$ cat src/rtl/comparator_pkg.sv
// Shared types and constants for the bit-serial magnitude comparator.
// Result encoding is one-hot, ordered {equal, less, greater}.
package comparator_pkg;

  typedef enum logic {
    ST_IDLE = 1'b0,
    ST_CMP  = 1'b1
  } state_t;

  localparam logic [2:0] RES_NONE = 3'b000;
  localparam logic [2:0] RES_EQ   = 3'b100;
  localparam logic [2:0] RES_LT   = 3'b010;
  localparam logic [2:0] RES_GT   = 3'b001;

endpackage

$ cat src/rtl/cmp_bit_slice.sv
// Single-bit compare stage: reports whether the bits differ and whether A wins.
// invert_sense flips the winner for the sign bit of a two's-complement compare.
module cmp_bit_slice (
  input  logic a_bit,
  input  logic b_bit,
  input  logic invert_sense,
  output logic differ,
  output logic a_gt
);

  assign differ = a_bit ^ b_bit;
  assign a_gt   = differ & (a_bit ^ invert_sense);

endmodule

$ cat src/rtl/serial_mag_comparator.sv
// Bit-serial MSB-first magnitude comparator with early exit on the first differing bit.
// Result flags are one-hot and held until the next accepted start.
module serial_mag_comparator
  import comparator_pkg::*;
#(
  parameter int WIDTH = 8
) (
  input  logic             clk,
  input  logic             rst_n,
  input  logic             start_in,
  input  logic             signed_in,
  input  logic [WIDTH-1:0] a_in,
  input  logic [WIDTH-1:0] b_in,
  output logic             busy_out,
  output logic             done_out,
  output logic             a_e_b,
  output logic             a_l_b,
  output logic             a_g_b
);

  localparam int CNT_W = $clog2(WIDTH);
  localparam logic [CNT_W-1:0] IDX_MSB = CNT_W'(WIDTH - 1);

  state_t           state_q, state_d;
  logic [WIDTH-1:0] a_q, a_d;
  logic [WIDTH-1:0] b_q, b_d;
  logic             signed_q, signed_d;
  logic [CNT_W-1:0] idx_q, idx_d;
  logic [2:0]       flags_q, flags_d;
  logic             done_q, done_d;

  logic sel_a_bit;
  logic sel_b_bit;
  logic invert_sense;
  logic bit_differ;
  logic bit_a_gt;

  assign sel_a_bit    = a_q[idx_q];
  assign sel_b_bit    = b_q[idx_q];
  // Only the sign bit of a signed compare has inverted weight.
  assign invert_sense = signed_q && (idx_q == IDX_MSB);

  cmp_bit_slice u_slice (
    .a_bit        (sel_a_bit),
    .b_bit        (sel_b_bit),
    .invert_sense (invert_sense),
    .differ       (bit_differ),
    .a_gt         (bit_a_gt)
  );

  always_comb begin
    state_d  = state_q;
    a_d      = a_q;
    b_d      = b_q;
    signed_d = signed_q;
    idx_d    = idx_q;
    flags_d  = flags_q;
    done_d   = 1'b0;

    unique case (state_q)
      ST_IDLE: begin
        if (start_in) begin
          a_d      = a_in;
          b_d      = b_in;
          signed_d = signed_in;
          idx_d    = IDX_MSB;
          flags_d  = RES_NONE;
          state_d  = ST_CMP;
        end
      end

      ST_CMP: begin
        if (bit_differ) begin
          flags_d = bit_a_gt ? RES_GT : RES_LT;
          done_d  = 1'b1;
          state_d = ST_IDLE;
        end else if (idx_q == '0) begin
          flags_d = RES_EQ;
          done_d  = 1'b1;
          state_d = ST_IDLE;
        end else begin
          idx_d = idx_q - CNT_W'(1);
        end
      end

      default: state_d = ST_IDLE;
    endcase
  end

  always_ff @(posedge clk or negedge rst_n) begin
    if (!rst_n) begin
      state_q  <= ST_IDLE;
      a_q      <= '0;
      b_q      <= '0;
      signed_q <= 1'b0;
      idx_q    <= '0;
      flags_q  <= RES_NONE;
      done_q   <= 1'b0;
    end else begin
      state_q  <= state_d;
      a_q      <= a_d;
      b_q      <= b_d;
      signed_q <= signed_d;
      idx_q    <= idx_d;
      flags_q  <= flags_d;
      done_q   <= done_d;
    end
  end

  assign busy_out              = (state_q == ST_CMP);
  assign done_out              = done_q;
  assign {a_e_b, a_l_b, a_g_b} = flags_q;

endmodule

$ cat config.mk
export PLATFORM = asap7
export DESIGN_NAME = serial_mag_comparator
export DESIGN_NICKNAME = d
export VERILOG_FILES = /design/src/rtl/comparator_pkg.sv /design/src/rtl/cmp_bit_slice.sv /design/src/rtl/serial_mag_comparator.sv
export SDC_FILE = /design/constraint.sdc
export NUM_CORES = 1
export LEC_CHECK = 0
export BUFFER_PORTS_ARGS = -buffer_cell BUFx4_ASAP7_75t_R
export CORE_ASPECT_RATIO = 0.75
export CORE_MARGIN = 2.5
export CORE_UTILIZATION = 45
export CORNER = BC
export CTS_BUF_LIST = BUFx8_ASAP7_75t_R
export DETAILED_ROUTE_END_ITERATION = 8
export GPL_TIMING_DRIVEN = 0
export HOLD_SLACK_MARGIN = 6.0
export PLACE_DENSITY = 0.7
export SLEW_MARGIN = 40
export SYNTH_ARGS = -nofsm -noshare
export SYNTH_HDL_FRONTEND = slang
export SYNTH_SLANG_ARGS = --single-unit
$ cat constraint.sdc
# times in ps, capacitances in fF
create_clock -name clk -period 210 [get_ports clk]
set_input_delay 42 -clock clk [delete_from_list [all_inputs] [get_ports clk]]
set_output_delay 42 -clock clk [all_outputs]
set_load 2 [all_outputs]
==> reports/qor.log, run 1 <==
INFO  route          dr.first_iter.drc_count=80
INFO  floorplan      row_count=21
INFO  worst_setup_path regToRegEndpoint=idx_q[1]
INFO  cells_and_area postLayoutCoreUtil=0.621
INFO  global_routing grt_first_pass_wirelength=743um
INFO  route          first_pass_iters=2
INFO  cells_and_area nFillCells=255
INFO  clock_tree     clock_latency=36ps
INFO  clock_tree     cts_tree=built
INFO  logic_synthesis postSynth.asyncResetShare=1.00
INFO  timing         report.final.hold_viol_count=0
INFO  logic_synthesis postSynthRegisterBits=25
INFO  worst_setup_path r2r_start=idx_q[1]
INFO  pwr            cellPowerDensity=45200mW/mm^2
INFO  floorplan      floorplan.die_area=146um^2
INFO  logic_synthesis ys_top_cells_by_area=DFFASRHQNx1_ASAP7_75t_R (42%), AO211x2_ASAP7_75t_R (8.3%), AO21x1_ASAP7_75t_R (6.6%)
INFO  clock_tree     cts-htree-levels=1
INFO  cells_and_area fin_cells=247
INFO  logic_synthesis synthesis.area=22.4um^2
INFO  flow_run       cap_viol_max_count=0
INFO  timing         fin_crit_sh=1.03
INFO  timing         layout_setup_ws=-7.28ps
INFO  floorplan      core=45.9um^2
INFO  floorplan      starting_density_of_the_core=0.487
INFO  clock_tree     cts_buffer_depth=2
INFO  clock_tree     clockRootBuffer=BUFx8_ASAP7_75t_R
INFO  cells_and_area antenna-diode-count=0
INFO  route          drt-vias-per-instance=6.35
INFO  pwr            worst_ir_drop_vdd=0.0128V
INFO  worst_setup_path cp.required=234ps
INFO  worst_setup_path endpoint=idx_q[1]
INFO  cells_and_area final_area=28.5um^2
INFO  timing         fin_crit=217ps
INFO  route          wl_per_cell=1.89um
INFO  logic_synthesis synth_top_cell_area_share=0.424
INFO  floorplan      die_height=11.1um
INFO  floorplan      io_pins=25
INFO  logic_synthesis library_cells_used_by_synthesis=33
INFO  timing         highest_achievable_clock_rate=4.60GHz
INFO  worst_setup_path setup.worst_path.start=idx_q[1]
INFO  timing         final.setup.tns=-13.0ps
INFO  cells_and_area layout-drive-gt1-share=0.424
INFO  worst_setup_path reg2reg_slack=-7ps
INFO  logic_synthesis ys_warns=1
INFO  global_routing gr-total-overflow=0
INFO  logic_synthesis syn-mean-instance-area=0.155um^2
INFO  worst_setup_path worstRegToRegCells=7
INFO  placed_design  io_buffer_count=24
INFO  clock_tree     number_of_buffers_added_by_the_clock_tree_synthesis_step=3
INFO  placed_design  numPlacedInstances=234
INFO  floorplan      chipWidth=13.1um
INFO  worst_setup_path end_kind=flip-flop
INFO  timing         timing.max_slew.rel_slack=0.842
INFO  run_status     status=complete, but fails checks
INFO  global_routing grt_start_max_net_pins=26
INFO  logic_synthesis netlist_top_cells_count=DFFASRHQNx1_ASAP7_75t_R (25), AO21x1_ASAP7_75t_R (17), INVx1_ASAP7_75t_R (12), NOR2x1_ASAP7_75t_R (12), AO211x2_ASAP7_75t_R (8)
INFO  run_status     failing_checks=setup timing
INFO  logic_synthesis yosys.cell_count.top_type=DFFASRHQNx1_ASAP7_75t_R
INFO  route          vias=1569
INFO  clock_tree     clkTransAtPathRegs=16ps
INFO  clock_tree     cts.sinks=25
INFO  logic_synthesis synth_ff_type=DFFASRHQNx1_ASAP7_75t_R
INFO  logic_synthesis seq_area_frac_synth=0.424
INFO  min_path       worstHoldPathType=input pin to asynchronous set/reset pin
INFO  timing         fin_skew=2.56ps
INFO  timing         transition_at_the_pin_with_the_smallest_max_transition_slack=50.6ps
INFO  placed_design  finalWeightedCongestion=0.562
INFO  global_routing grt_use_total=0.0387
INFO  worst_setup_path worstPathMaxFanout=8
INFO  placed_design  detailedPlacementHpwl=360um
INFO  global_routing first_global_vias=1540
INFO  worst_setup_path timing.setup.critical_path_class=flip-flop to flip-flop
INFO  timing         timing.final.setup_violations=4
INFO  pwr            power_leakage=14.2nW
INFO  cells_and_area syn_to_final_growth=27.6%
INFO  route          drc_errors=0
INFO  cells_and_area nets=226
INFO  route          antenna_left=0
INFO  placed_design  placed_area=27.1um^2
INFO  timing         final-max-slew-violation-count=0
INFO  logic_synthesis synth_cells=144
INFO  logic_synthesis post-synth-top-area-cell=DFFASRHQNx1_ASAP7_75t_R
INFO  route          finalWirelength=468um
INFO  timing         rsz_0062_raised_after_global_routing=yes
INFO  worst_setup_path cp-start-kind=flip-flop
INFO  worst_setup_path arrival=241ps
-- cells in the final DEF, fill, tap and decap left out, types with 2 or more instances in the layout --
cell and instances:
AO21x2_ASAP7_75t_R 2, BUFx4_ASAP7_75t_R 24, BUFx8_ASAP7_75t_R 3, OR3x1_ASAP7_75t_R 4, AND2x2_ASAP7_75t_R 7, INVx1_ASAP7_75t_R 12
BUFx3_ASAP7_75t_R 8, AND2x4_ASAP7_75t_R 2, DFFASRHQNx1_ASAP7_75t_R 25, OA211x2_ASAP7_75t_R 6, NAND2x1_ASAP7_75t_R 7, AO21x1_ASAP7_75t_R 17
OA21x2_ASAP7_75t_R 7, TIEHIx1_ASAP7_75t_R 25, OA221x2_ASAP7_75t_R 2, OAI21x1_ASAP7_75t_R 2, NOR2x1_ASAP7_75t_R 12, AND3x1_ASAP7_75t_R 6
BUFx2_ASAP7_75t_R 5, AO211x2_ASAP7_75t_R 8, BUFx6f_ASAP7_75t_R 2, AOI211x1_ASAP7_75t_R 4
-- registers in the layout, summed over array words and instances, names as in the netlist --
signal,count
a_q,8
b_q,8
flags_q,3
idx_q,3
busy_out,1
done_out,1
signed_q,1
-- repair_timing --
action | 4_1_cts | 5_1_grt
pin swaps | 0 | 11
setup buffers | 6 | 3
endpoints found under the hold margin | 0 | 0
hold buffers | 0 | 0
gates resized for setup | 1 | 0
setup endpoints to repair | 7 | 8
gates cloned | 0 | 0
-- report_power, final --
| part | internal (W) | leakage, nW | switching, W |
|---|---|---|---|
| sequential | 0.000295 | 2.91 | 0.0000668 |
| combinational | 0.000425 | 10.8 | 0.000371 |
| clock | 0.0000690 | 0.538 | 0.0000634 |
| total | 0.000789 | 14.2 | 0.000501 |
-- stage by stage --
step           total power (W)  worst slack, ps  hold slack, ps
2_1_floorplan          0.00101             1.47            25.1
3_3_place_gp           0.00110            -8.09            48.2
3_5_place_dp           0.00111            -8.99            48.7
4_1_cts                0.00127            -5.95            14.0
5_1_grt                0.00133            -10.4            13.7
6_report               0.00129            -7.28            12.5
-- final cells by class --
cell class	instances	area, um^2	area share
Sequential cell	25	9.48	0.332
Clock inverter	1	0.102	0.00358
Tie cell	25	1.09	0.0383
Timing Repair Buffer	33	3.30	0.115
Tap cell	42	1.22	0.0429
Clock buffer	3	0.525	0.0184
Inverter	14	0.729	0.0255
Buffer	7	0.744	0.0261
Multi-Input combinational cell	97	11.3	0.398
-- how the worst min path moves through the flow --
stage	end	start	slack (ps)	depth (start not counted)
2_1_floorplan	a_q[0]	rst_n	25	0
3_3_place_gp	b_q[3]	b_q[3]	48	2
3_5_place_dp	b_q[0]	b_q[0]	49	2
4_1_cts	b_q[7]	rst_n	14	1
5_1_grt	b_q[0]	rst_n	14	1
6_report	b_q[0]	rst_n	13	1
-- worst max-delay path: stages (launching register included) --
cell and delay (ps):
DFFASRHQNx1_ASAP7_75t_R 53, BUFx6f_ASAP7_75t_R 22, AND2x4_ASAP7_75t_R 15, AOI211x1_ASAP7_75t_R 19, AOI211x1_ASAP7_75t_R 24, OAI21x1_ASAP7_75t_R 21
OA211x2_ASAP7_75t_R 24, AO221x2_ASAP7_75t_R 25
-- metal layers --
| metal | up-vias | routed length [um] | global-route usage |
|---|---|---|---|
| M1 | 602 | - | - |
| M6 | 0 | 0 | 0 |
| M4 | 19 | 39 | 0.0189 |
| M7 | - | 0 | 0 |
| M2 | 868 | 175 | 0.0798 |
| M5 | 0 | 27 | 0.0148 |
| M3 | 80 | 226 | 0.0753 |
-- cell families after synthesis --
kind of cell / after synthesis / share of synthesized area
simple gates: 42 / 0.175
other cells: 1 / 0.00196
xor+xnor: 2 / 0.0143
compound gates: 53 / 0.317
flops: 25 / 0.424
buf+inv: 21 / 0.0671
No activity file was read; power rests on OpenSTA's default activity.
==> run 2: changes to the inputs <==
- CORE_MARGIN: 2.5 -> default
- SKIP_CTS_REPAIR_TIMING: default -> 1
==> reports/qor.log, run 2 (synthesis gave the netlist of run 1 again) <==
INFO  clock_tree     clock_latency=37ps [about the same]
INFO  route          finalWirelength=405um [-13%]
INFO  cells_and_area final_cell_mix=DFFASRHQNx1_ASAP7_75t_R (25), TIEHIx1_ASAP7_75t_R (25), BUFx4_ASAP7_75t_R (24)
INFO  min_path       worstHoldPathType=input pin to asynchronous set/reset pin
INFO  clock_tree     clkTransAtPathRegs=18ps [+2 ps]
INFO  worst_setup_path setup.worst_path.start=idx_q[1]
INFO  worst_setup_path end_kind=flip-flop
INFO  cells_and_area layout-drive-gt1-share=0.410 [-0.0144]
INFO  route          antenna_left=0 [unchanged]
INFO  cells_and_area fin_cells=244 [-1.2%]
INFO  timing         final-max-slew-violation-count=0 [unchanged]
INFO  timing         fin_skew=3.31ps [+0.751 ps]
INFO  clock_tree     cts_tree=built
INFO  floorplan      core=48.1um^2 [+4.8%]
INFO  floorplan      floorplan.die_area=82.2um^2 [-44%]
INFO  worst_setup_path cp.required=236ps [+2 ps]
INFO  pwr            cellPowerDensity=45000mW/mm^2 [-0.52%]
INFO  global_routing grt_use_total=0.0642 [+0.0255]
INFO  worst_setup_path r2r_start=idx_q[1]
INFO  clock_tree     number_of_buffers_added_by_the_clock_tree_synthesis_step=3 [unchanged]
INFO  worst_setup_path cp-start-kind=flip-flop
INFO  placed_design  detailedPlacementHpwl=317um [-12%]
INFO  cells_and_area reg.largest.list=a_q x8, b_q x8
INFO  worst_setup_path worstRegToRegCells=7 [unchanged]
INFO  global_routing first_global_vias=1493 [-3.1%]
INFO  route          dr.first_iter.drc_count=21 [-74%]
INFO  route          wl_per_cell=1.66um [-12%]
INFO  run_status     failing_checks=setup timing
INFO  floorplan      chipWidth=10.1um [-23%]
INFO  worst_setup_path regToRegEndpoint=idx_q[1]
INFO  placed_design  numPlacedInstances=236 [+0.85%]
INFO  placed_design  finalWeightedCongestion=0.531 [-5.5%]
INFO  timing         report.final.hold_viol_count=0 [unchanged]
INFO  cells_and_area nets=221 [-2.2%]
INFO  pwr            power_leakage=13.8nW [-3.1%]
INFO  placed_design  io_buffer_count=24 [unchanged]
INFO  cells_and_area antenna-diode-count=0 [unchanged]
INFO  run_status     status=complete, but fails checks
INFO  route          first_pass_iters=4 [+2]
INFO  timing         fin_crit_sh=1.04 [+0.00951]
INFO  clock_tree     cts.sinks=25 [unchanged]
INFO  pwr            worst_ir_drop_vdd=0.0144V [+13%]
INFO  placed_design  placed_area=27.1um^2 [+0.22%]
INFO  worst_setup_path timing.setup.critical_path_class=flip-flop to flip-flop
INFO  timing         rsz_0062_raised_after_global_routing=yes
INFO  route          drc_errors=0 [unchanged]
INFO  global_routing grt_first_pass_wirelength=680um [-8.5%]
INFO  route          vias=1587 [+1.1%]
INFO  floorplan      die_height=8.11um [-27%]
INFO  global_routing grt_start_max_net_pins=26 [unchanged]
INFO  clock_tree     cts_buffer_depth=2 [unchanged]
INFO  route          drt-vias-per-instance=6.50 [+2.4%]
INFO  global_routing gr-total-overflow=0 [unchanged]
INFO  timing         timing.final.setup_violations=7 [+3]
INFO  cells_and_area syn_to_final_growth=25.9%
INFO  cells_and_area final_area=28.2um^2 [-1.3%]
INFO  clock_tree     cts-htree-levels=1 [unchanged]
INFO  timing         timing.max_slew.rel_slack=0.845 [+0.00297]
INFO  floorplan      row_count=22 [+4.8%]
INFO  worst_setup_path worstPathMaxFanout=9 [+1]
INFO  timing         layout_setup_ws=-9.27ps [-2.00 ps]
INFO  worst_setup_path reg2reg_slack=-9ps [-2 ps]
INFO  floorplan      starting_density_of_the_core=0.465 [-0.0221]
INFO  pwr            p_total=0.00127W [-1.8%]
INFO  clock_tree     clockRootBuffer=BUFx8_ASAP7_75t_R
INFO  timing         transition_at_the_pin_with_the_smallest_max_transition_slack=49.6ps [-0.952 ps]
INFO  timing         highest_achievable_clock_rate=4.56GHz [-0.91%]
INFO  timing         fin_crit=219ps [+2.00 ps]
INFO  floorplan      io_pins=25 [unchanged]
INFO  worst_setup_path arrival=245ps [+4 ps]
INFO  placed_design  dpl_worst_slack=-9.37ps [-0.383 ps]
INFO  flow_run       cap_viol_max_count=0 [unchanged]
## run 2: area by class of cell
class,count,area [um^2]
tap,44,1.28
fill,232,20.0
inverter,14,0.729
timing repair buffer,28,2.86
sequential,25,9.48
clock inverter,1,0.102
buffer,7,0.744
multi-input combinational,97,11.3
clock buffer,3,0.525
tie,25,1.09
## run 2: through the flow
step	utilization	hold WS [ps]	setup TNS, ps
CTS	0.577	14.5	-26.4
global placement	0.564	48.3	-9.47
global route	0.585	15.2	-60.9
floorplan	-	25.1	0
finish	0.585	13.1	-36.6
detailed placement	0.564	48.6	-14.4
## run 2: worst max path at each step
| stage | end | slack, ps | cells after the start |
|---|---|---|---|
| 3_3_place_gp | idx_q[1] | -8 | 7 |
| 2_1_floorplan | idx_q[1] | 1 | 7 |
| 5_1_grt | idx_q[1] | -12 | 7 |
| 6_report | idx_q[1] | -9 | 7 |
| 3_5_place_dp | idx_q[1] | -9 | 7 |
| 4_1_cts | idx_q[1] | -11 | 7 |
## run 2: layer usage
metal / GRT usage / up-vias / routed length (um)
M1: - / 592 / -
M7: 0 / - / 0
M3: 0.119 / 91 / 193
M5: 0.0207 / 0 / 17
M4: 0.0207 / 18 / 36
M6: 0 / 0 / 0
M2: 0.155 / 886 / 157
## run 2: worst max-delay path: stages (launching register included)
cell and delay, ps:
DFFASRHQNx1_ASAP7_75t_R 54, BUFx6f_ASAP7_75t_R 21, NAND2x1_ASAP7_75t_R 6, OA211x2_ASAP7_75t_R 27, AO21x2_ASAP7_75t_R 21, XOR2x2_ASAP7_75t_R 29, OA211x2_ASAP7_75t_R 23, AO221x2_ASAP7_75t_R 25
## run 2: power by group
group	leakage [nW]	internal [W]	switching (W)	total, W
sequential	2.91	0.000295	0.0000687	0.000364
clock	0.538	0.0000690	0.0000623	0.000131
combinational	10.3	0.000410	0.000362	0.000771
